This design was run with a modified .lib file in place of the original IHP SG13G2 PDK's. Gate delays, capacitances and power were changed (see the excerpt below), so these are not the results of the original IHP SG13G2. The PDK's .lef, .gds and wire RC files are unchanged.

===== config.mk =====
export PLATFORM = ihp-sg13g2
export DESIGN_NAME = eth_frame_serializer
export DESIGN_NICKNAME = d
export VERILOG_FILES = /design/src/rtl/eth_frame_serializer.sv
export SDC_FILE = /design/constraint.sdc
export NUM_CORES = 1
export LEC_CHECK = 0
export ABC_CLOCK_PERIOD_IN_PS = 1500
export BUFFER_PORTS_ARGS = -buffer_cell sg13g2_buf_2
export CAP_MARGIN = 20
export CORE_ASPECT_RATIO = 0.7
export CORE_MARGIN = 30
export CORE_UTILIZATION = 47
export CTS_BUF_LIST = sg13g2_buf_8
export CTS_CLUSTER_SIZE = 8
export DETAILED_ROUTE_END_ITERATION = 16
export LIB_FILES = /design/modified/sg13g2_stdcell_typ_1p20V_25C.lib
export PLACE_DENSITY_LB_ADDON = 0.2
export SLEW_MARGIN = 40
export SYNTH_ARGS = -nofsm -noshare
export SYNTH_HDL_FRONTEND = slang
export SYNTH_SLANG_ARGS = --single-unit

===== constraint.sdc =====
create_clock -name clock -period 1.5 [get_ports clock]
set_clock_uncertainty 0.2 [all_clocks]
set_input_delay 0.075 -clock clock [delete_from_list [all_inputs] [get_ports clock]]
set_output_delay 0.075 -clock clock [all_outputs]
set_load 0.01 [all_outputs]

===== src/rtl/eth_frame_serializer.sv =====
// eth_frame_serializer: turns a byte stream into a framed serial line.
// A frame is preamble, SFD, payload, zero pad up to MIN_LEN, and a CRC-32 FCS.
// The frame goes out LANES bits per clock, and a quiet inter-frame gap follows.
module eth_frame_serializer #(
   parameter int LANES        = 1,
   parameter int PREAMBLE_LEN = 7,
   parameter int IFG_LEN      = 12,
   parameter int MIN_LEN      = 60,
   parameter int FCS_EN       = 1
) (
   input  logic             clock,
   input  logic             reset_n,
   input  logic [7:0]       in_data,
   input  logic             in_valid,
   input  logic             in_last,
   output logic             in_ready,
   output logic [LANES-1:0] tx_data,
   output logic             tx_en,
   output logic             busy,
   output logic             frame_done,
   output logic             underrun
);

   localparam int          SLICES   = 8 / LANES;
   localparam logic [2:0]  SL_LAST  = 3'(SLICES - 1);
   localparam logic [11:0] PRE_LAST = 12'(PREAMBLE_LEN - 1);
   localparam logic [11:0] IFG_LAST = 12'(IFG_LEN * SLICES - 1);
   localparam logic [15:0] MIN_L    = 16'(MIN_LEN);

   typedef enum logic [2:0] {IDLE, PREAMBLE, SFD, PAYLOAD, PAD, FCS, IFG} state_t;

   state_t      state_q, state_d;
   logic [7:0]  sh_q, sh_d;        // byte on the line; the low LANES bits are the current slice
   logic [2:0]  slice_q, slice_d;
   logic [11:0] cnt_q, cnt_d;      // preamble / FCS byte index, or IFG cycle count
   logic [15:0] len_q, len_d;      // payload + pad bytes, saturating
   logic [31:0] crc_q, crc_d;      // running CRC; reused as the FCS byte shifter in FCS
   logic        last_q, last_d;    // byte on the line is the final payload byte
   logic        in_ready_q, tx_en_q, busy_q, done_q, urun_q;
   logic        done_d, urun_d, tail, start;

   function automatic logic [31:0] crc_byte(input logic [31:0] c, input logic [7:0] b);
      logic [31:0] r;
      r = c ^ {24'd0, b};
      for (int i = 0; i < 8; i++) r = r[0] ? ((r >> 1) ^ 32'hEDB88320) : (r >> 1);
      return r;
   endfunction

   function automatic logic [15:0] sat_inc(input logic [15:0] v);
      return (v == 16'hFFFF) ? v : v + 16'd1;
   endfunction

   // next-state: slice shifting, byte sequencing, handshakes and frame tail
   always_comb begin
      state_d = state_q;
      sh_d    = sh_q;
      slice_d = slice_q;
      cnt_d   = cnt_q;
      len_d   = len_q;
      crc_d   = crc_q;
      last_d  = last_q;
      done_d  = 1'b0;
      urun_d  = 1'b0;
      tail    = 1'b0;
      start   = 1'b0;
      case (state_q)
         IDLE: start = in_valid;
         IFG: begin
            if (cnt_q == IFG_LAST) begin
               state_d = IDLE;
               start   = in_valid;   // back-to-back: no idle cycle in between
            end else begin
               cnt_d = cnt_q + 12'd1;
            end
         end
         default: begin
            if (slice_q != SL_LAST) begin
               sh_d    = 8'(sh_q >> LANES);
               slice_d = slice_q + 3'd1;
            end else begin
               slice_d = 3'd0;
               case (state_q)
                  PREAMBLE: begin
                     if (cnt_q == PRE_LAST) begin
                        state_d = SFD;
                        sh_d    = 8'hD5;
                        cnt_d   = 12'd0;
                     end else begin
                        sh_d  = 8'h55;
                        cnt_d = cnt_q + 12'd1;
                     end
                  end
                  FCS: begin
                     if (cnt_q == 12'd3) begin
                        state_d = IFG;
                        sh_d    = 8'h00;
                        cnt_d   = 12'd0;
                        done_d  = 1'b1;
                     end else begin
                        sh_d  = crc_q[7:0];
                        crc_d = {8'd0, crc_q[31:8]};
                        cnt_d = cnt_q + 12'd1;
                     end
                  end
                  PAD: tail = 1'b1;
                  default: begin   // SFD or PAYLOAD, last slice of the byte
                     if (state_q == PAYLOAD && last_q) begin
                        tail = 1'b1;
                     end else if (in_valid) begin
                        state_d = PAYLOAD;
                        sh_d    = in_data;
                        len_d   = sat_inc(len_q);
                        crc_d   = crc_byte(crc_q, in_data);
                        last_d  = in_last;
                     end else begin
                        // source starved the line: cut the frame short
                        state_d = IFG;
                        sh_d    = 8'h00;
                        cnt_d   = 12'd0;
                        urun_d  = 1'b1;
                     end
                  end
               endcase
            end
         end
      endcase
      if (tail) begin
         if (len_q < MIN_L) begin
            state_d = PAD;
            sh_d    = 8'h00;
            len_d   = sat_inc(len_q);
            crc_d   = crc_byte(crc_q, 8'h00);
         end else if (FCS_EN != 0) begin
            state_d = FCS;
            sh_d    = ~crc_q[7:0];
            crc_d   = {8'd0, ~crc_q[31:8]};
            cnt_d   = 12'd0;
         end else begin
            state_d = IFG;
            sh_d    = 8'h00;
            cnt_d   = 12'd0;
            done_d  = 1'b1;
         end
      end
      if (start) begin
         state_d = PREAMBLE;
         sh_d    = 8'h55;
         slice_d = 3'd0;
         cnt_d   = 12'd0;
         len_d   = 16'd0;
         crc_d   = 32'hFFFFFFFF;
         last_d  = 1'b0;
      end
   end

   // state and registered outputs, all derived from the next state
   always_ff @(posedge clock or negedge reset_n) begin
      if (!reset_n) begin
         state_q    <= IDLE;
         sh_q       <= 8'h00;
         slice_q    <= 3'd0;
         cnt_q      <= 12'd0;
         len_q      <= 16'd0;
         crc_q      <= 32'hFFFFFFFF;
         last_q     <= 1'b0;
         in_ready_q <= 1'b0;
         tx_en_q    <= 1'b0;
         busy_q     <= 1'b0;
         done_q     <= 1'b0;
         urun_q     <= 1'b0;
      end else begin
         state_q    <= state_d;
         sh_q       <= sh_d;
         slice_q    <= slice_d;
         cnt_q      <= cnt_d;
         len_q      <= len_d;
         crc_q      <= crc_d;
         last_q     <= last_d;
         in_ready_q <= ((state_d == SFD) || (state_d == PAYLOAD && !last_d)) && (slice_d == SL_LAST);
         tx_en_q    <= (state_d != IDLE) && (state_d != IFG);
         busy_q     <= (state_d != IDLE);
         done_q     <= done_d;
         urun_q     <= urun_d;
      end
   end

   assign tx_data    = sh_q[LANES-1:0];
   assign in_ready   = in_ready_q;
   assign tx_en      = tx_en_q;
   assign busy       = busy_q;
   assign frame_done = done_q;
   assign underrun   = urun_q;

endmodule

===== ihp-sg13g2_excerpts/config.mk =====
# Excerpt of ihp-sg13g2/config.mk
# A value set with ?= is a default, which the design's own settings replace.
export DONT_USE_CELLS += \
sg13g2_lgcp_1 \
sg13g2_sighold \
sg13g2_slgcp_1 \
sg13g2_dfrbp_2
export IO_PLACER_V ?= Metal2
export IO_PLACER_H ?= Metal3
export CORE_MARGIN ?= 17.5
export PLACE_DENSITY ?= 0.65
export MIN_ROUTING_LAYER    ?= Metal2
export MAX_ROUTING_LAYER    ?= Metal5

===== ihp-sg13g2_excerpts/tech.lef =====
# Excerpt of ihp-sg13g2/lef/sg13g2_tech.lef
LAYER Metal2
  TYPE ROUTING ;
  DIRECTION VERTICAL ;
  PITCH 0.48 ;
  WIDTH 0.20 ;
END Metal2
LAYER Metal3
  TYPE ROUTING ;
  DIRECTION HORIZONTAL ;
  PITCH 0.42 ;
  WIDTH 0.20 ;
END Metal3
LAYER Metal4
  TYPE ROUTING ;
  DIRECTION VERTICAL ;
  PITCH 0.48 ;
  WIDTH 0.20 ;
END Metal4
LAYER Metal5
  TYPE ROUTING ;
  DIRECTION HORIZONTAL ;
  PITCH 0.42 ;
  WIDTH 0.20 ;
END Metal5
# Excerpt of ihp-sg13g2/lef/sg13g2_stdcell.lef
SITE CoreSite
  CLASS CORE ;
  SIZE 0.48 BY 3.78 ;
END CoreSite

===== ihp-sg13g2_excerpts/setRC.tcl =====
# Excerpt of ihp-sg13g2/setRC.tcl
# kohm/um and pF/um, for estimates until the routed wires are extracted.
set_layer_rc -layer Metal2 -resistance 2.53519E-03 -capacitance 1.69121E-04
set_layer_rc -layer Metal3 -resistance 1.54329E-03 -capacitance 1.82832E-04
set_layer_rc -layer Metal4 -resistance 6.31424E-04 -capacitance 1.66454E-04
set_layer_rc -layer Metal5 -resistance 6.84051E-04 -capacitance 8.57431E-05
set_wire_rc -signal -resistance 2.07259E-03 -capacitance 1.73072E-04
set_wire_rc -clock -resistance 2.48603E-03 -capacitance 1.44812E-04

===== ihp-sg13g2_excerpts/modified/cells.lib =====
/* modified .lib: these are not the original PDK's values */
/* Excerpt of the modified library that the flow read. It holds, for a selection of cell families,
   the type with the most instances after synthesis of run 1. Some cells of the worst setup path
   after synthesis of run 1 are included. Delay tables are given for some arcs of that path, cut to
   the rows and columns near its slews and loads. Where several tables fit an arc's edges, the
   slowest sets its delay; tables that set no delay on this path are left out. Further tables are
   examples, with their first few index points only. Other cells, attributes and tables are omitted.
   */
/* /design/modified/sg13g2_stdcell_typ_1p20V_25C.lib (modified) */
library (sg13g2_stdcell_typ_1p20V_25C) {
  delay_model : table_lookup;
  capacitive_load_unit (1,pf);
  leakage_power_unit : "1pW";
  time_unit : "1ns";
  voltage_unit : "1V";
  input_threshold_pct_fall : 50;
  input_threshold_pct_rise : 50;
  nom_voltage : 1.2;
  output_threshold_pct_fall : 50;
  output_threshold_pct_rise : 50;
  slew_lower_threshold_pct_fall : 20;
  slew_lower_threshold_pct_rise : 20;
  slew_upper_threshold_pct_fall : 80;
  slew_upper_threshold_pct_rise : 80;
  power_lut_template (POWER_7x7ds1) {
    variable_1 : input_transition_time;
    variable_2 : total_output_net_capacitance;
  }
  lu_table_template (TIMING_DELAY_7x7ds1) {
    variable_1 : input_net_transition;
    variable_2 : total_output_net_capacitance;
  }
  power_lut_template (passive_POWER_7x1ds1) {
    variable_1 : input_transition_time;
  }
  cell (sg13g2_a21oi_1) {
    area : 9.072;
    cell_leakage_power : 80.1339;
    pin (Y) {
      direction : "output";
      function : "!((A1*A2)+B1)";
      timing () {
        related_pin : "A1";
        timing_sense : negative_unate;
        timing_type : combinational;
        cell_rise (TIMING_DELAY_7x7ds1) {
          index_1 ("0.0186, 0.0966, 0.174");
          index_2 ("0.001, 0.0234, 0.039");
          values ( \
            "0.0281461, 0.107222, 0.161242", \
            "0.0435887, 0.126697, 0.180971", \
            "0.052042, 0.143071, 0.198036" \
          );
        }
      }
    }
    pin (A1) {
      direction : "input";
      capacitance : 0.00298378;
    }
    pin (A2) {
      direction : "input";
      capacitance : 0.003019;
    }
    pin (B1) {
      direction : "input";
      capacitance : 0.00284951;
    }
  }
  cell (sg13g2_and2_1) {
    area : 9.072;
    cell_leakage_power : 90.8226;
    pin (X) {
      direction : "output";
      function : "(A*B)";
      timing () {
        related_pin : "A";
        timing_sense : positive_unate;
        timing_type : combinational;
        cell_rise (TIMING_DELAY_7x7ds1) {
          index_1 ("0.0186, 0.0966, 0.174");
          index_2 ("0.001, 0.0234");
          values ( \
            "0.0483972, 0.0986099", \
            "0.0718957, 0.122819", \
            "0.087316, 0.138842" \
          );
        }
      }
    }
    pin (A) {
      direction : "input";
      capacitance : 0.00259341;
    }
    pin (B) {
      direction : "input";
      capacitance : 0.00258684;
    }
  }
  cell (sg13g2_buf_1) {
    area : 7.2576;
    cell_leakage_power : 51.849;
    pin (X) {
      direction : "output";
      function : "A";
    }
    pin (A) {
      direction : "input";
      capacitance : 0.00303294;
    }
  }
  cell (sg13g2_buf_16) {
    area : 45.36;
    pin (X) {
      direction : "output";
      function : "A";
      timing () {
        related_pin : "A";
        timing_sense : positive_unate;
        timing_type : combinational;
        cell_rise (TIMING_DELAY_7x7ds1) {
          index_1 ("0.0186, 0.0966");
          index_2 ("0.001, 0.3744");
          values ( \
            "0.0291042, 0.0675698", \
            "0.0486772, 0.0877635" \
          );
        }
      }
    }
    pin (A) {
      direction : "input";
      capacitance : 0.0228469;
    }
  }
  cell (sg13g2_dfrbpq_1) {
    area : 48.9888;
    cell_leakage_power : 239.943;
    pin (Q) {
      direction : "output";
      function : "IQ";
      timing () {
        related_pin : "CLK";
        timing_sense : non_unate;
        timing_type : rising_edge;
        cell_rise (TIMING_DELAY_7x7ds1) {
          index_1 ("0.0186, 0.0966");
          index_2 ("0.001, 0.0234");
          values ( \
            "0.104729, 0.148443", \
            "0.129902, 0.174" \
          );
        }
      }
    }
    pin (CLK) {
      direction : "input";
      capacitance : 0.00318513;
      internal_power () {
        rise_power (passive_POWER_7x1ds1) {
          index_1 ("0.0186, 0.0966");
          values ( \
            "0.00961072, 0.00927463" \
          );
        }
      }
    }
    pin (D) {
      direction : "input";
      capacitance : 0.00163256;
    }
    pin (RESET_B) {
      direction : "input";
      capacitance : 0.00584966;
    }
    ff (IQ,IQN) {
      clear : "RESET_B'";
      clocked_on : "CLK";
      next_state : "D";
    }
  }
  cell (sg13g2_inv_1) {
    area : 5.4432;
    cell_leakage_power : 28.9815;
    pin (Y) {
      direction : "output";
      function : "!(A)";
      timing () {
        related_pin : "A";
        timing_sense : negative_unate;
        timing_type : combinational;
        cell_rise (TIMING_DELAY_7x7ds1) {
          index_1 ("0.0186, 0.0966");
          index_2 ("0.001, 0.0234");
          values ( \
            "0.0203591, 0.0840479", \
            "0.0394351, 0.126105" \
          );
        }
      }
    }
    pin (A) {
      direction : "input";
      capacitance : 0.0031542;
    }
  }
  cell (sg13g2_mux2_1) {
    area : 18.144;
    cell_leakage_power : 125.633;
    pin (X) {
      direction : "output";
      function : "(!S*A0)+(S*A1)";
      timing () {
        related_pin : "A0";
        timing_sense : positive_unate;
        timing_type : combinational;
        cell_rise (TIMING_DELAY_7x7ds1) {
          index_1 ("0.0186, 0.0966, 0.174");
          index_2 ("0.001, 0.0234, 0.039");
          values ( \
            "0.0419918, 0.0795274, 0.103121", \
            "0.0608677, 0.0985802, 0.122225", \
            "0.0737127, 0.1119, 0.135621" \
          );
        }
      }
    }
    pin (A0) {
      direction : "input";
      capacitance : 0.0040596;
    }
    pin (A1) {
      direction : "input";
      capacitance : 0.00421153;
    }
    pin (S) {
      direction : "input";
      capacitance : 0.00737345;
    }
  }
  cell (sg13g2_nand2_1) {
    area : 7.2576;
    cell_leakage_power : 51.9972;
    pin (Y) {
      direction : "output";
      function : "!(A*B)";
    }
    pin (A) {
      direction : "input";
      capacitance : 0.00401144;
    }
    pin (B) {
      direction : "input";
      capacitance : 0.00413959;
    }
  }
  cell (sg13g2_nand2_2) {
    area : 10.8864;
    pin (Y) {
      direction : "output";
      function : "!(A*B)";
      timing () {
        related_pin : "B";
        timing_sense : negative_unate;
        timing_type : combinational;
        cell_fall (TIMING_DELAY_7x7ds1) {
          index_1 ("0.0186, 0.0966");
          index_2 ("0.001, 0.0468, 0.078");
          values ( \
            "0.0238133, 0.0945613, 0.141771", \
            "0.0407224, 0.120809, 0.168526" \
          );
        }
      }
    }
    pin (A) {
      direction : "input";
      capacitance : 0.00777235;
    }
    pin (B) {
      direction : "input";
      capacitance : 0.00794125;
    }
  }
  cell (sg13g2_nor2_1) {
    area : 7.2576;
    cell_leakage_power : 33.1694;
    pin (Y) {
      direction : "output";
      function : "!(A+B)";
      timing () {
        related_pin : "A";
        timing_sense : negative_unate;
        timing_type : combinational;
        cell_rise (TIMING_DELAY_7x7ds1) {
          index_1 ("0.0186, 0.0966, 0.174");
          index_2 ("0.001, 0.0234, 0.039");
          values ( \
            "0.0302025, 0.1245, 0.189141", \
            "0.0472396, 0.146909, 0.211767", \
            "0.056497, 0.166461, 0.232147" \
          );
        }
      }
    }
    pin (A) {
      direction : "input";
      capacitance : 0.00352719;
    }
    pin (B) {
      direction : "input";
      capacitance : 0.00338611;
    }
  }
  cell (sg13g2_o21ai_1) {
    area : 9.072;
    cell_leakage_power : 73.4512;
    pin (Y) {
      direction : "output";
      function : "!((A1+A2)*B1)";
      timing () {
        related_pin : "A2";
        timing_sense : negative_unate;
        timing_type : combinational;
        cell_rise (TIMING_DELAY_7x7ds1) {
          index_1 ("0.0186, 0.0966");
          index_2 ("0.001, 0.0234, 0.039");
          values ( \
            "0.0555596, 0.205546, 0.307549", \
            "0.0835025, 0.239392, 0.34173" \
          );
        }
      }
      internal_power () {
        related_pin : "B1";
        rise_power (POWER_7x7ds1) {
          index_1 ("0.0186, 0.0966, 0.174");
          index_2 ("0.001, 0.0234, 0.039");
          values ( \
            "0.00158805, 0.00206962, 0.00206247", \
            "0.00144423, 0.0018483, 0.00188484", \
            "0.00158327, 0.00171265, 0.00184052" \
          );
        }
      }
    }
    pin (A1) {
      direction : "input";
      capacitance : 0.00357384;
    }
    pin (A2) {
      direction : "input";
      capacitance : 0.00354104;
    }
    pin (B1) {
      direction : "input";
      capacitance : 0.00340221;
    }
  }
  cell (sg13g2_or2_1) {
    area : 9.072;
    cell_leakage_power : 49.4048;
    pin (X) {
      direction : "output";
      function : "(A+B)";
      timing () {
        related_pin : "A";
        timing_sense : positive_unate;
        timing_type : combinational;
        cell_rise (TIMING_DELAY_7x7ds1) {
          index_1 ("0.0186, 0.0966, 0.174");
          index_2 ("0.001, 0.0234, 0.039");
          values ( \
            "0.0298744, 0.0648407, 0.0878602", \
            "0.0495711, 0.0848148, 0.107862", \
            "0.0622734, 0.0979779, 0.121004" \
          );
        }
      }
    }
    pin (A) {
      direction : "input";
      capacitance : 0.00259219;
    }
    pin (B) {
      direction : "input";
      capacitance : 0.00241198;
    }
  }
  cell (sg13g2_xnor2_1) {
    area : 14.5152;
    cell_leakage_power : 130.494;
    pin (Y) {
      direction : "output";
      function : "!(A^B)";
      internal_power () {
        related_pin : "B";
        rise_power (POWER_7x7ds1) {
          index_1 ("0.0186, 0.0966");
          index_2 ("0.001, 0.0234");
          values ( \
            "0.00445461, 0.0044361", \
            "0.00426578, 0.00435407" \
          );
        }
      }
    }
    pin (A) {
      direction : "input";
      capacitance : 0.0075332;
    }
    pin (B) {
      direction : "input";
      capacitance : 0.00681834;
    }
  }
  cell (sg13g2_xor2_1) {
    area : 14.5152;
    pin (X) {
      direction : "output";
      function : "(A^B)";
      timing () {
        related_pin : "A";
        timing_sense : positive_unate;
        timing_type : combinational;
        when : "!B";
        cell_rise (TIMING_DELAY_7x7ds1) {
          index_1 ("0.0186, 0.0966");
          index_2 ("0.039, 0.0648, 0.108");
          values ( \
            "0.201342, 0.302631, 0.472004", \
            "0.226103, 0.327493, 0.497081" \
          );
        }
      }
    }
    pin (A) {
      direction : "input";
      capacitance : 0.00769866;
    }
    pin (B) {
      direction : "input";
      capacitance : 0.00688172;
    }
  }
}

# results with the modified .lib
[The excerpt's cells in the synthesized netlist of run 1]
Instances and area
  xnor2_1: count 83, area of all instances 1204.8 µm²
  dfrbpq_1: count 80, area of all instances 3919.1 µm²
  o21ai_1: count 67, area of all instances 607.8 µm²
  a21oi_1: count 53, area of all instances 480.8 µm²
  nand2_1: count 52, area of all instances 377.4 µm²
  xor2_1: count 49, area of all instances 711.2 µm²
  buf_1: count 46, area of all instances 333.8 µm²
  nor2_1: count 46, area of all instances 333.8 µm²
  inv_1: count 20, area of all instances 108.9 µm²
  and2_1: count 14, area of all instances 127.0 µm²
  or2_1: count 6, area of all instances 54.4 µm²
  mux2_1: count 3, area of all instances 54.4 µm²
  nand2_2: count 2, area of all instances 21.8 µm²
  buf_16: count 1, area of all instances 45.4 µm²
  types not in the excerpt (17): count 161, area of all instances 1802.6 µm²
  total: count 683, area of all instances 10183.3 µm²

[Slew, load and delay along the worst setup path after synthesis of run 1]
OpenSTA, ideal clock, no wires.
Start of the path
  path kind: register -> register
  launch clock arrival: 0.0000 ns
Arc by arc
  dfrbpq_1: arc CLK -> Q, edges rise -> rise, slew at the input 0.0000 ns, fanout 1, load 0.0232 pF, cell delay 0.1420 ns, output arrival 0.1420 ns
  buf_16: arc A -> X, edges rise -> rise, slew at the input 0.0687 ns, fanout 9, load 0.0565 pF, cell delay 0.0474 ns, output arrival 0.1895 ns
  xor2_1: arc A -> X, edges rise -> rise, slew at the input 0.0156 ns, fanout 6, load 0.0444 pF, cell delay 0.2214 ns, output arrival 0.4109 ns
  xnor2_1: arc A -> Y, edges rise -> rise, slew at the input 0.2642 ns, fanout 6, load 0.0425 pF, cell delay 0.2652 ns, output arrival 0.6761 ns
  xor2_1: arc B -> X, edges rise -> rise, slew at the input 0.2618 ns, fanout 1, load 0.0068 pF, cell delay 0.1220 ns, output arrival 0.7981 ns
  xnor2_1: arc B -> Y, edges rise -> rise, slew at the input 0.0731 ns, fanout 1, load 0.0083 pF, cell delay 0.0766 ns, output arrival 0.8747 ns
  nand2_2: arc B -> Y, edges rise -> fall, slew at the input 0.0729 ns, fanout 2, load 0.0136 pF, cell delay 0.0568 ns, output arrival 0.9314 ns
  xor2_1: arc B -> X, edges fall -> fall, slew at the input 0.0420 ns, fanout 1, load 0.0033 pF, cell delay 0.0658 ns, output arrival 0.9972 ns
  o21ai_1: arc A2 -> Y, edges fall -> rise, slew at the input 0.0305 ns, fanout 1, load 0.0016 pF, cell delay 0.0640 ns, output arrival 1.0612 ns
End of the path
  arrival: 1.0612 ns
  data required time: 1.2146 ns
  setup slack: 0.1534 ns

# results with the modified .lib
==> insert_results.sql, run 1 <==
INSERT INTO impl_metrics (metric_group, metric, value, unit) VALUES
('layout', 'finalNetCount', '775', ''),
('layout', 'layout.filler_cells', '1246', ''),
('layout', 'antennaDiodeCount', '0', ''),
('sta', 'transition_time_at_the_pin_with_the_least_slew_margin', '0.357', 'ns'),
('route', 'metal3_length', '11100', 'um'),
('grt', 'first_pass_grt_wire_length', '34200', 'um'),
('power_and_ir_drop', 'power.leakage', '423', 'nW'),
('synthesis', 'ys_dominant_reg_cell', 'sg13g2_dfrbpq_1', ''),
('synthesis', 'syn-instance-count', '683', ''),
('placement', 'hpwlAfterDp', '16900', 'um'),
('clock_tree', 'cts.repair_timing.setup_buffer_count', '0', ''),
('placement', 'postPlaceCellArea', '10500', 'sq um'),
('critical_path', 'arrival_time_of_data_at_the_critical_path_endpoint', '1.27', 'ns'),
('grt', 'maximum_number_of_pins_on_one_net_before_global_route_repair', '17', ''),
('sta', 'fin_crit_sh', '0.949', ''),
('synthesis', 'synth.top_cell.area_share', '0.385', ''),
('route', 'metal4RoutedLength', '423', 'um'),
('route', 'drt_iter0_drc', '314', ''),
('min_path', 'hold_path.startpoint', 'crc_q[26]', ''),
('sta', 'finalHoldViolations', '0', ''),
('route', 'dr_total_vias', '5103', ''),
('critical_path', 'largest_fanout_of_any_net_on_the_critical_path', '6', ''),
('route', 'route.detailed.vias_per_inst', '6.71', ''),
('critical_path', 'timing.rr.start', 'cnt_q[1]', ''),
('synthesis', 'synthesis.area_per_instance', '14.9', 'sq um'),
('route', 'drtAntennaViolNets', '0', ''),
('route', 'drc', '0', ''),
('floorplan', 'placement_rows', '32', ''),
('clock_tree', 'latest_clock_arrival_within_the_worst_skew_pair', '0.12', 'ns'),
('route', 'route.final.wire_length', '21700', 'um'),
('clock_tree', 'cts.clk_slew.worst_paths', '0.02', 'ns'),
('min_path', 'holdCritPathClass', 'register to register', ''),
('synthesis', 'synthDominantAreaCellType', 'sg13g2_dfrbpq_1', ''),
('floorplan', 'die-height', '183', 'um'),
('synthesis', 'synth.top_cells.by_count', 'sg13g2_xnor2_1, sg13g2_dfrbpq_1, sg13g2_o21ai_1, sg13g2_a21oi_1, sg13g2_nand2_1', ''),
('synthesis', 'yosysWarnings', '1', ''),
('critical_path', 'end_kind', 'register', ''),
('synthesis', 'synth-seq-cells', '80', ''),
('synthesis', 'ys_top_cells_by_area', 'sg13g2_dfrbpq_1, sg13g2_xnor2_1, sg13g2_xor2_1, sg13g2_o21ai_1, sg13g2_a21oi_1', ''),
('sta', 'timing.fmax', '703', 'MHz'),
('clock_tree', 'maximum_level_of_the_cts_h_tree', '4', ''),
('synthesis', 'yosys.cell_count.top_type', 'sg13g2_xnor2_1', ''),
('synthesis', 'syn-num-nets', '695', ''),
('critical_path', 'worst-setup-path-type', 'primary input to register', ''),
('sta', 'totalNegativeSetupSlack', '0', 'ns'),
('placement', 'placement.io_buffers', '17', ''),
('sta', 'setup_viol_count_final', '0', ''),
('clock_tree', 'clkSinkCount', '80', ''),
('run_status', 'violations', 'fanout limit', ''),
('clock_tree', 'clock_tree.buffer_depth', '2', ''),
('placement', 'finalWeightedCongestion', '0.535', ''),
('run_status', 'status', 'finished, violations left', ''),
('grt', 'grt.total_usage', '0.0681', ''),
('floorplan', 'fp.coreArea', '21300', 'sq um'),
('critical_path', 'cp_data_required_time', '1.34', 'ns'),
('floorplan', 'boundaryPins', '18', ''),
('floorplan', 'floorplan.die.width', '236', 'um'),
('power_and_ir_drop', 'power.ir.vdd_worst', '16.0', 'mV'),
('layout', 'proportion_of_layout_cells_with_a_drive_suffix_above_1', '0.0591', ''),
('sta', 'max_fanout_violation_count', '1', ''),
('synthesis', 'portion_of_the_post_synthesis_area_used_by_sequential_elements', '0.385', ''),
('floorplan', 'initial_core_util', '0.479', ''),
('clock_tree', 'clockRootBuffer', 'sg13g2_buf_8', ''),
('clock_tree', 'cts-buffers-inserted', '17', ''),
('grt', 'initial_antenna_violation_count', '0', ''),
('sta', 'grt_setup_unrepaired', 'no', ''),
('sta', 'final_period_minus_worst_setup_slack', '1.42', 'ns'),
('floorplan', 'die_footprint', '43200', 'sq um'),
('synthesis', 'synth_cell_types', '31', ''),
('critical_path', 'worstSetupStartpoint', 'in_data[6]', ''),
('sta', 'timing.max_slew.rel_slack', '0.858', '');
[state kept, by name, summed over array words and instances (netlist names), 3 cells and up]
name	count
cnt_q	12
state_q	3
sh_q	8
crc_q	32
len_q	16
slice_q	3
[cell families after synthesis]
group           synth area share
simple gates               0.185
compound gates             0.183
xor+xnor                   0.188
flops                      0.385
buf+inv                   0.0543
mux                      0.00535
[through the flow]
| step | std cells | utilization | setup WS (ns) | total power [W] | hold slack (ns) |
|---|---|---|---|---|---|
| after floorplan | 683 | - | 0.153 | 0.00755 | -0.0600 |
| after detailed placement | 730 | 0.494 | 0.0701 | 0.00891 | -0.0161 |
| after global placement | 730 | 0.494 | 0.0993 | 0.00884 | -0.0210 |
| after global routing | 761 | 0.525 | 0.0129 | 0.0111 | 0.0123 |
| after CTS | 761 | 0.524 | 0.0640 | 0.0103 | 0.00324 |
| final | 761 | 0.525 | 0.0766 | 0.0104 | 0.00360 |
[layer usage]
layer	vias up	GRT usage	share of wire
Metal1	2576	-	-
Metal2	2406	0.148	0.47
Metal3	115	0.126	0.51
Metal4	6	0	0.020
Metal5	-	0.000485	0.0040
[report_power, final]
group / switching (W) / internal, W / total [W]
Sequential: 0.000397 / 0.00321 / 0.00360
Clock: 0.000647 / 0.000656 / 0.00130
Combinational: 0.00378 / 0.00176 / 0.00554
Total: 0.00482 / 0.00562 / 0.0104
[path summary, 6_finish.rpt]
check	to	slack [ns]	cells past startpoint
max	crc_q[14]	0.08	9
min	crc_q[26]	0.004	1
max reg2reg	sh_q[3]	0.12	9
min reg2reg	crc_q[26]	0.004	1
max in group asynchronous	crc_q[16]	0.70	5
min in group asynchronous	cnt_q[7]	0.08	2
[critical path, cell delays in order]
cell	delay, ns
sg13g2_dlygate4sd3_1	0.19
sg13g2_buf_2	0.05
sg13g2_xnor2_1	0.11
sg13g2_xnor2_1	0.31
sg13g2_xor2_1	0.20
sg13g2_xor2_1	0.17
sg13g2_a21oi_1	0.07
sg13g2_or3_1	0.07
sg13g2_nand3_1	0.02
[layout make-up]
type / instances / area (sq um) / share of cell area
Multi-Input combinational cell: 531 / 5730 / 0.514
Sequential cell: 80 / 3920 / 0.352
Timing Repair Buffer: 113 / 989 / 0.0887
Clock buffer: 17 / 401 / 0.0360
Inverter: 20 / 109 / 0.00977
[placed cells by master, fill, tap and decap left out, drive strengths merged, types with 4 or more instances in the layout]
| cell type | synthesis | final |
|---|---|---|
| nor3 | 16 | 16 |
| nand2b | 18 | 18 |
| and4 | 4 | 4 |
| nand3 | 16 | 16 |
| a221oi | 23 | 23 |
| and3 | 6 | 6 |
| a21oi | 53 | 53 |
| nor4 | 6 | 6 |
| dfrbpq | 80 | 80 |
| nor2b | 13 | 13 |
| inv | 20 | 20 |
| nor2 | 46 | 46 |
| nand3b | 5 | 5 |
| nand4 | 8 | 8 |
| xnor2 | 83 | 83 |
| a22oi | 25 | 25 |
| a21o | 13 | 13 |
| dlygate4sd3 | 0 | 14 |
| and2 | 14 | 14 |
| xor2 | 49 | 49 |
| o21ai | 67 | 67 |
| or2 | 6 | 6 |
| nand2 | 54 | 54 |
| buf | 52 | 116 |
[timing repair]
item	CTS	global route
setup endpoints to repair	0	2
endpoints found under the hold margin	27	0
hold buffers	14	0
gates resized for setup	0	2
Note: power is estimated with default switching activity, not from simulation.
==> run 2, diff against run 1 <==
--- a/config.mk
+++ b/config.mk
@@ -10,12 +10,13 @@
 export CAP_MARGIN = 20
 export CORE_ASPECT_RATIO = 0.7
 export CORE_MARGIN = 30
-export CORE_UTILIZATION = 47
+export CORE_UTILIZATION = 35
 export CTS_BUF_LIST = sg13g2_buf_8
 export CTS_CLUSTER_SIZE = 8
 export DETAILED_ROUTE_END_ITERATION = 16
 export LIB_FILES = /design/modified/sg13g2_stdcell_typ_1p20V_25C.lib
 export PLACE_DENSITY_LB_ADDON = 0.2
+export SETUP_SLACK_MARGIN = 0.15
 export SLEW_MARGIN = 40
 export SYNTH_ARGS = -nofsm -noshare
 export SYNTH_HDL_FRONTEND = slang
# results with the modified .lib
==> run 2 against run 1 <==
- the flow still finishes with violations (fanout limit)
- combinational power grew 2%
- via count is 2.3% higher
- wire length increased by 5.0%
- critical endpoint is now crc_q[23]
- largest cell class unchanged
==> insert_results.sql, run 2 (same netlist as run 1, synthesis figures left out) <==
INSERT INTO impl_metrics (metric_group, metric, value, unit) VALUES
('run_status', 'status', 'finished, violations left', ''),
('run_status', 'violations', 'fanout limit', ''),
('power_and_ir_drop', 'clockPowerShare', '0.124', ''),
('route', 'metal3_length', '11800', 'um'),
('route', 'drt_iter0_drc', '204', ''),
('run', 'timing.max_cap.violations', '0', ''),
('placement', 'cell_count_after_placement', '735', ''),
('clock_tree', 'cts_tree', 'built', ''),
('floorplan', 'initial_core_util', '0.358', ''),
('sta', 'totalNegativeSetupSlack', '0', 'ns'),
('route', 'detailedRoute.firstPassIterationCount', '4', ''),
('floorplan', 'die_footprint', '53500', 'sq um'),
('layout', 'finalNetCount', '799', ''),
('power_and_ir_drop', 'p_sw', '0.00483', 'W'),
('min_path', 'holdCritPathClass', 'register to register', ''),
('layout', 'antennaDiodeCount', '0', ''),
('sta', 'setup_viol_count_final', '0', ''),
('layout', 'number_of_cells_in_the_finished_layout_apart_from_fillers', '785', ''),
('floorplan', 'floorplan.die.width', '264', 'um'),
('placement', 'hpwlAfterDp', '17400', 'um'),
('layout', 'largest_registers', 'crc_q x32, len_q x16, cnt_q x12', ''),
('power_and_ir_drop', 'seqPwrFrac', '0.340', ''),
('layout', 'layout.filler_cells', '1803', ''),
('placement', 'placement.io_buffers', '17', ''),
('critical_path', 'arrival_time_of_data_at_the_critical_path_endpoint', '1.15', 'ns'),
('sta', 'grt_setup_unrepaired', 'yes', ''),
('sta', 'final_slew_violations', '0', ''),
('critical_path', 'cp_data_required_time', '1.33', 'ns'),
('floorplan', 'well_tap_count', '0', ''),
('floorplan', 'fp.coreArea', '28500', 'sq um'),
('layout', 'largest_register_ff_count', '32', ''),
('route', 'wirelength_metal2', '10200', 'um'),
('placement', 'finalWeightedCongestion', '0.481', ''),
('critical_path', 'worst_path_largest_cell_delay', '0.23', 'ns'),
('sta', 'max_fanout_violation_count', '1', ''),
('route', 'route.detailed.vias_per_inst', '6.65', ''),
('grt', 'global_route.overflow_total', '0', ''),
('layout', 'layout.cells.most_common_list', 'sg13g2_buf_1, sg13g2_xnor2_1, sg13g2_dfrbpq_1, sg13g2_o21ai_1, sg13g2_a21oi_1', ''),
('clock_tree', 'cts-buffers-inserted', '17', ''),
('power_and_ir_drop', 'power_switching_share', '0.456', ''),
('sta', 'transition_time_at_the_pin_with_the_least_slew_margin', '0.308', 'ns'),
('grt', 'grt.total_usage', '0.0570', ''),
('layout', 'layout.cells.most_common', 'sg13g2_buf_1', ''),
('route', 'route.final.wire_length', '22800', 'um'),
('power_and_ir_drop', 'internal_power', '0.00576', 'W'),
('critical_path', 'worst-setup-path-type', 'register to register', ''),
('route', 'drc', '0', ''),
('grt', 'initial_antenna_violation_count', '0', ''),
('power_and_ir_drop', 'power_density', '928', 'nW/um^2'),
('sta', 'finalHoldViolations', '0', ''),
('route', 'metal4RoutedLength', '831', 'um'),
('layout', 'largest_register_by_flop_count', 'crc_q', ''),
('clock_tree', 'maximum_level_of_the_cts_h_tree', '4', ''),
('power_and_ir_drop', 'share_comb_of_total_power', '0.535', ''),
('layout', 'finish.utilization', '0.401', ''),
('sta', 'timing.max_slew.rel_slack', '0.877', ''),
('grt', 'first_pass_grt_wire_length', '35800', 'um'),
('critical_path', 'ff2ff_setup_slack', '0.19', 'ns'),
('floorplan', 'die-height', '203', 'um'),
('clock_tree', 'cts.clk_slew.worst_paths', '0.01', 'ns'),
('route', 'avgRoutedWirePerCell', '29.0', 'um'),
('clock_tree', 'latest_clock_arrival_within_the_worst_skew_pair', '0.12', 'ns'),
('critical_path', 'end_kind', 'register', ''),
('critical_path', 'startpoint_type', 'register', ''),
('clock_tree', 'clockRootBuffer', 'sg13g2_buf_8', ''),
('clock_tree', 'clock_tree.buffer_depth', '2', ''),
('clock_tree', 'clkSinkCount', '80', ''),
('floorplan', 'boundaryPins', '18', ''),
('sta', 'final_period_minus_worst_setup_slack', '1.31', 'ns'),
('route', 'dr_total_vias', '5218', ''),
('critical_path', 'crit_top_cell', 'sg13g2_xnor2_1', ''),
('sta', 'timing.fmax', '762', 'MHz'),
('layout', 'area.growth.synth_to_final', '12.1', '%'),
('route', 'drtAntennaViolNets', '0', ''),
('layout', 'ff_latch_area', '3920', 'sq um'),
('power_and_ir_drop', 'power.ir.vdd_worst', '21.7', 'mV'),
('grt', 'vias_in_the_first_global_route', '5503', ''),
('layout', 'multi_input_comb_area', '5780', 'sq um'),
('critical_path', 'crit_chain', 'xor2_1, xnor2_1, xnor2_1, xnor2_1, nand2_2, xor2_1, o21ai_1', ''),
('critical_path', 'largest_fanout_of_any_net_on_the_critical_path', '4', ''),
('power_and_ir_drop', 'power.leakage', '702', 'nW'),
('sta', 'fin_crit_sh', '0.875', ''),
('grt', 'maximum_number_of_pins_on_one_net_before_global_route_repair', '17', ''),
('floorplan', 'placement_rows', '37', ''),
('layout', 'proportion_of_layout_cells_with_a_drive_suffix_above_1', '0.0815', ''),
('power_and_ir_drop', 'post-layout-total-power', '0.0106', 'W'),
('critical_path', 'critical_path.slowest_cell', 'sg13g2_xnor2_1', '');
-- run 2: cell count changes in the layout (fill, tap and decap cells not counted), moves of 3 or more --
| cell | delta |
|---|---|
| sg13g2_nor4_2 | +3 |
| sg13g2_buf_1 | +13 |
| sg13g2_buf_2 | +7 |
| sg13g2_nor4_1 | -3 |
-- run 2: power groups by stage --
stage,logic (W),clock network [W],registers [W]
after floorplan,0.00412,0,0.00344
after global placement,0.00529,0,0.00360
after detailed placement,0.00531,0,0.00361
after CTS,0.00544,0.00136,0.00360
after global routing,0.00616,0.00144,0.00365
final,0.00567,0.00132,0.00360
-- run 2: final timing paths --
kind	from	endpoint	cells after the start
worst max register to register	crc_q[1]	crc_q[23]	7
worst min-delay path	len_q[5]	len_q[5]	2
worst max-delay path	crc_q[1]	crc_q[23]	7
min in group asynchronous	reset_n	crc_q[14]	2
max in group asynchronous	reset_n	len_q[6]	5
worst min register to register	len_q[5]	len_q[5]	2
-- run 2: layout make-up --
class                           instances  area share
Clock buffer                           17      0.0351
Sequential cell                        80       0.344
Timing Repair Buffer                  137       0.106
Inverter                               20     0.00954
Multi-Input combinational cell        531       0.506
-- run 2: per-layer routing --
| metal | GRT usage | vias up | share of wire |
|---|---|---|---|
| Metal2 | 0.120 | 2457 | 0.45 |
| Metal1 | - | 2618 | - |
| Metal4 | 0.000399 | 3 | 0.036 |
| Metal3 | 0.108 | 140 | 0.52 |
| Metal5 | 0 | - | 0.0014 |
-- run 2: worst max-delay path, delay by kind of cell, from the launching register on --
kind	cells	cell delay [ns]
flip-flops	1	0.18
AO/OA/AOI/OAI	1	0.08
XOR/XNOR	5	0.69
AND/OR/NAND/NOR	1	0.06
-- run 2: what timing repair did --
| item | 4_1_cts | 5_1_grt |
|---|---|---|
| cloned | 0 | 0 |
| gates resized for setup | 0 | 13 |
| setup buffers | 5 | 12 |
| endpoints found under the setup margin | 13 | 46 |
| pin swaps | 2 | 4 |
| hold endpoints to repair | 18 | 0 |
| hold buffers | 16 | 0 |
-- run 2: through the flow --
stage | setup slack [ns] | hold slack (ns) | cell area [sq um]
6_report | 0.188 | 0.00449 | 11400
5_1_grt | 0.140 | 0.0139 | 11400
4_1_cts | 0.168 | 0.00509 | 11200
3_5_place_dp | 0.0973 | -0.0183 | 10500
3_3_place_gp | 0.0711 | -0.0212 | 10500
2_1_floorplan | 0.153 | -0.0600 | 10200
==> run 3, diff against run 2 <==
--- a/config.mk
+++ b/config.mk
@@ -5,13 +5,14 @@
 export SDC_FILE = /design/constraint.sdc
 export NUM_CORES = 1
 export LEC_CHECK = 0
+export ABC_AREA = 1
 export ABC_CLOCK_PERIOD_IN_PS = 1500
 export BUFFER_PORTS_ARGS = -buffer_cell sg13g2_buf_2
 export CAP_MARGIN = 20
 export CORE_ASPECT_RATIO = 0.7
-export CORE_MARGIN = 30
+export CORE_MARGIN = 35
 export CORE_UTILIZATION = 35
-export CTS_BUF_LIST = sg13g2_buf_8
+export CTS_BUF_LIST = sg13g2_buf_4 sg13g2_buf_8
 export CTS_CLUSTER_SIZE = 8
 export DETAILED_ROUTE_END_ITERATION = 16
 export LIB_FILES = /design/modified/sg13g2_stdcell_typ_1p20V_25C.lib
# results with the modified .lib
==> run 3 against run 2 <==
- the run ends with hold timing, fanout limit unresolved
- synthesized cell count grew 15%
- first-iteration DRC count is 24% higher
- design area grew 3.5%
- global-route usage shrank 0.19 points
- largest power group unchanged
- setup slack better by 0.0041 ns
- sequential cell count stayed put
- clock power is essentially flat
- critical path depth up 1
- maximum frequency grew 0.32%
- highest routed layer is now Metal4
==> insert_results.sql, run 3 <==
INSERT INTO impl_metrics (metric_group, metric, value, unit) VALUES
('synthesis', 'synth_cell_types', '32', ''),
('synthesis', 'synthDominantAreaCellType', 'sg13g2_dfrbpq_1', ''),
('synthesis', 'ys_dominant_reg_cell', 'sg13g2_dfrbpq_1', ''),
('clock_tree', 'cts-buffers-inserted', '17', ''),
('synthesis', 'synth.top_cells.by_count', 'sg13g2_nand2_1, sg13g2_a21oi_1, sg13g2_xnor2_1, sg13g2_dfrbpq_1, sg13g2_nor2_1', ''),
('grt', 'global_route.overflow_total', '0', ''),
('synthesis', 'syn-num-nets', '799', ''),
('min_path', 'holdCritPathClass', 'register to register', ''),
('layout', 'layout.cells.most_common_list', 'sg13g2_nand2_1, sg13g2_a21oi_1, sg13g2_xnor2_1, sg13g2_dfrbpq_1', ''),
('grt', 'initial_antenna_violation_count', '0', ''),
('min_path', 'hold_path.startpoint', 'sh_q[2]', ''),
('power_and_ir_drop', 'clockPowerShare', '0.108', ''),
('clock_tree', 'clock_tree.buffer_depth', '2', ''),
('layout', 'largest_register_ff_count', '32', ''),
('placement', 'placement.io_buffers', '17', ''),
('route', 'avgRoutedWirePerCell', '28.8', 'um'),
('power_and_ir_drop', 'seqPwrFrac', '0.320', ''),
('sta', 'max_fanout_violation_count', '1', ''),
('synthesis', 'yosysWarnings', '1', ''),
('sta', 'timing.fmax', '764', 'MHz'),
('layout', 'antennaDiodeCount', '0', ''),
('sta', 'post-route-worst-setup-slack', '0.192', 'ns'),
('critical_path', 'largest_fanout_of_any_net_on_the_critical_path', '7', ''),
('layout', 'number_of_cells_in_the_finished_layout_apart_from_fillers', '886', ''),
('sta', 'timing.max_slew.rel_slack', '0.870', ''),
('placement', 'pre_cts_slack', '0.0835', 'ns'),
('critical_path', 'crit_top_cell', 'sg13g2_xnor2_1', ''),
('run_status', 'violations', 'hold timing, fanout limit', ''),
('clock_tree', 'clockRootBuffer', 'sg13g2_buf_8', ''),
('layout', 'layout.filler_cells', '1888', ''),
('placement', 'finalWeightedCongestion', '0.483', ''),
('sta', 'transition_time_at_the_pin_with_the_least_slew_margin', '0.327', 'ns'),
('power_and_ir_drop', 'power_density', '1040', 'nW/um^2'),
('sta', 'grt_setup_unrepaired', 'no', ''),
('route', 'drt_iter0_drc', '253', ''),
('floorplan', 'boundaryPins', '18', ''),
('sta', 'final_period_minus_worst_setup_slack', '1.31', 'ns'),
('clock_tree', 'cts.clk_slew.worst_paths', '0.02', 'ns'),
('critical_path', 'arrival_time_of_data_at_the_critical_path_endpoint', '1.15', 'ns'),
('layout', 'ff_latch_area', '3920', 'sq um'),
('route', 'route.detailed.vias_per_inst', '6.24', ''),
('synthesis', 'synth-seq-cells', '80', ''),
('synthesis', 'post_synth_instance_area', '10700', 'sq um'),
('route', 'drtAntennaViolNets', '0', ''),
('synthesis', 'yosys.cell_count.top_type', 'sg13g2_nand2_1', ''),
('floorplan', 'initial_core_util', '0.367', ''),
('sta', 'setup_viol_count_final', '0', ''),
('critical_path', 'critical_path.slowest_cell', 'sg13g2_dfrbpq_1', ''),
('critical_path', 'startpoint_type', 'register', ''),
('clock_tree', 'cts_tree', 'built', ''),
('grt', 'first_pass_grt_wire_length', '38900', 'um'),
('sta', 'fin_crit_sh', '0.872', ''),
('sta', 'finalHoldViolations', '3', ''),
('placement', 'hpwlAfterDp', '20400', 'um'),
('layout', 'proportion_of_layout_cells_with_a_drive_suffix_above_1', '0.0892', ''),
('critical_path', 'worst_path_largest_cell_delay', '0.23', 'ns'),
('layout', 'layout.cells.most_common', 'sg13g2_nand2_1', ''),
('power_and_ir_drop', 'power.leakage', '709', 'nW'),
('floorplan', 'placement_rows', '37', ''),
('layout', 'area.growth.synth_to_final', '10.4', '%'),
('power_and_ir_drop', 'internal_power', '0.00639', 'W'),
('route', 'dr_total_vias', '5527', ''),
('power_and_ir_drop', 'power.ir.vdd_worst', '28.0', 'mV'),
('layout', 'largest_registers', 'crc_q x32, len_q x16, cnt_q x12', ''),
('route', 'detailedRoute.firstPassIterationCount', '5', ''),
('critical_path', 'r2r_cells', '8', ''),
('synthesis', 'syn-instance-count', '787', ''),
('synthesis', 'synthesis.area_per_instance', '13.6', 'sq um'),
('critical_path', 'cp_data_required_time', '1.34', 'ns'),
('floorplan', 'well_tap_count', '0', ''),
('clock_tree', 'clkSinkCount', '80', ''),
('floorplan', 'floorplan.die.width', '279', 'um'),
('layout', 'finalNetCount', '900', ''),
('floorplan', 'die_footprint', '60400', 'sq um'),
('critical_path', 'ff2ff_setup_slack', '0.19', 'ns'),
('run_status', 'status', 'finished, violations left', ''),
('critical_path', 'end_kind', 'register', ''),
('sta', 'final_slew_violations', '0', ''),
('clock_tree', 'maximum_level_of_the_cts_h_tree', '4', ''),
('power_and_ir_drop', 'share_comb_of_total_power', '0.572', ''),
('layout', 'largest_register_by_flop_count', 'crc_q', ''),
('grt', 'grt.total_usage', '0.0551', ''),
('synthesis', 'synth.top_cell.area_share', '0.366', ''),
('grt', 'maximum_number_of_pins_on_one_net_before_global_route_repair', '17', ''),
('floorplan', 'fp.coreArea', '29200', 'sq um'),
('sta', 'timing.hold.ws', '-0.00249', 'ns'),
('critical_path', 'crit_chain', 'xor2_1, xnor2_1, buf_1, xnor2_1, or2_1, a22oi_1, nand3b_1, nand2_1', ''),
('floorplan', 'die-height', '216', 'um'),
('run', 'timing.max_cap.violations', '0', ''),
('critical_path', 'worst-setup-path-type', 'register to register', ''),
('clock_tree', 'latest_clock_arrival_within_the_worst_skew_pair', '0.12', 'ns'),
('power_and_ir_drop', 'power_switching_share', '0.482', ''),
('route', 'drc', '0', ''),
('critical_path', 'timing.rr.start', 'crc_q[4]', ''),
('synthesis', 'portion_of_the_post_synthesis_area_used_by_sequential_elements', '0.366', ''),
('power_and_ir_drop', 'p_sw', '0.00595', 'W'),
('synthesis', 'ys_top_cells_by_area', 'sg13g2_dfrbpq_1, sg13g2_xnor2_1, sg13g2_a21oi_1, sg13g2_nand2_1, sg13g2_nor2_1', ''),
('critical_path', 'cp-endpoint', 'crc_q[18]', ''),
('sta', 'totalNegativeSetupSlack', '0', 'ns'),
('critical_path', 'worstSetupStartpoint', 'crc_q[4]', ''),
('layout', 'multi_input_comb_area', '6030', 'sq um'),
('grt', 'vias_in_the_first_global_route', '5752', ''),
('critical_path', 'r2r-end', 'crc_q[18]', ''),
('placement', 'cell_count_after_placement', '847', ''),
('route', 'route.final.wire_length', '25500', 'um');
## run 3: changes by cell type in the layout (fill, tap and decap cells not counted), sizes merged, moves of 7 or more
| cell | before | now |
|---|---|---|
| a21oi | 53 | 102 |
| a221oi | 23 | 10 |
| and2 | 14 | 3 |
| buf | 138 | 119 |
| inv | 20 | 76 |
| nand2 | 54 | 111 |
| nor2 | 46 | 81 |
| nor3 | 16 | 24 |
| o21ai | 67 | 28 |
| or2 | 6 | 13 |
| xnor2 | 83 | 90 |
| xor2 | 49 | 28 |
## run 3: worst max-delay path: cells and delay by family (launching register included)
family | cells | cell delay, ns
compound gates | 1 | 0.03
xor+xnor | 3 | 0.48
buf+inv | 1 | 0.08
flops | 1 | 0.23
simple gates | 3 | 0.21
## run 3: final cells by class
class                   instances  area share
repair buffers                115      0.0861
inverters                      76      0.0378
multi-input cells             598       0.511
flip-flops and latches         80       0.332
clock buffers                  17      0.0339
## run 3: worst min-delay path by stage
| stage | to | slack (ns) | depth (start not counted) |
|---|---|---|---|
| 2_1_floorplan | busy | -0.06 | 0 |
| 3_3_place_gp | sh_q[5] | -0.007 | 1 |
| 3_5_place_dp | sh_q[5] | -0.009 | 1 |
| 4_1_cts | sh_q[4] | 0.0004 | 2 |
| 5_1_grt | sh_q[2] | 0.008 | 2 |
| 6_report | sh_q[2] | -0.002 | 2 |
## run 3: routing by layer
| metal | up-vias | global-route usage | wire length [um] |
|---|---|---|---|
| Metal5 | - | 0 | 0 |
| Metal4 | 0 | 0 | 458 |
| Metal3 | 111 | 0.112 | 13700 |
| Metal2 | 2574 | 0.107 | 11300 |
| Metal1 | 2842 | - | - |
## run 3: kinds of logic after synthesis
kind of cell / share of synthesized area
and+or+nand+nor: 0.225
buffers and inverters: 0.0751
DFF: 0.366
muxes: 0.00170
xor gates and xnor gates: 0.160
AOI/OAI and AO/OA: 0.172
## run 3: metrics by stage
step                      area (sq um)  total power (W)   util
after floorplan                  10700          0.00882      -
after detailed placement         11100           0.0106  0.379
after global placement           11100           0.0105  0.379
after global routing             11800           0.0132  0.405
final                            11800           0.0123  0.405
after CTS                        11700           0.0121  0.401
## run 3: timing repair
item / 4_1_cts / 5_1_grt
setup endpoints to repair: 31 / 59
hold buffers: 13 / 0
endpoints found under the hold margin: 20 / 0
pin swaps: 2 / 5
cloned: 0 / 0
gates resized for setup: 2 / 14
setup buffers: 3 / 6
## run 3: power groups by stage
stage	combinational, W	clock [W]	sequential, W
after global placement	0.00660	0	0.00393
final	0.00705	0.00134	0.00395
after detailed placement	0.00670	0	0.00395
after floorplan	0.00506	0	0.00377
after global routing	0.00768	0.00146	0.00401
after CTS	0.00681	0.00138	0.00394
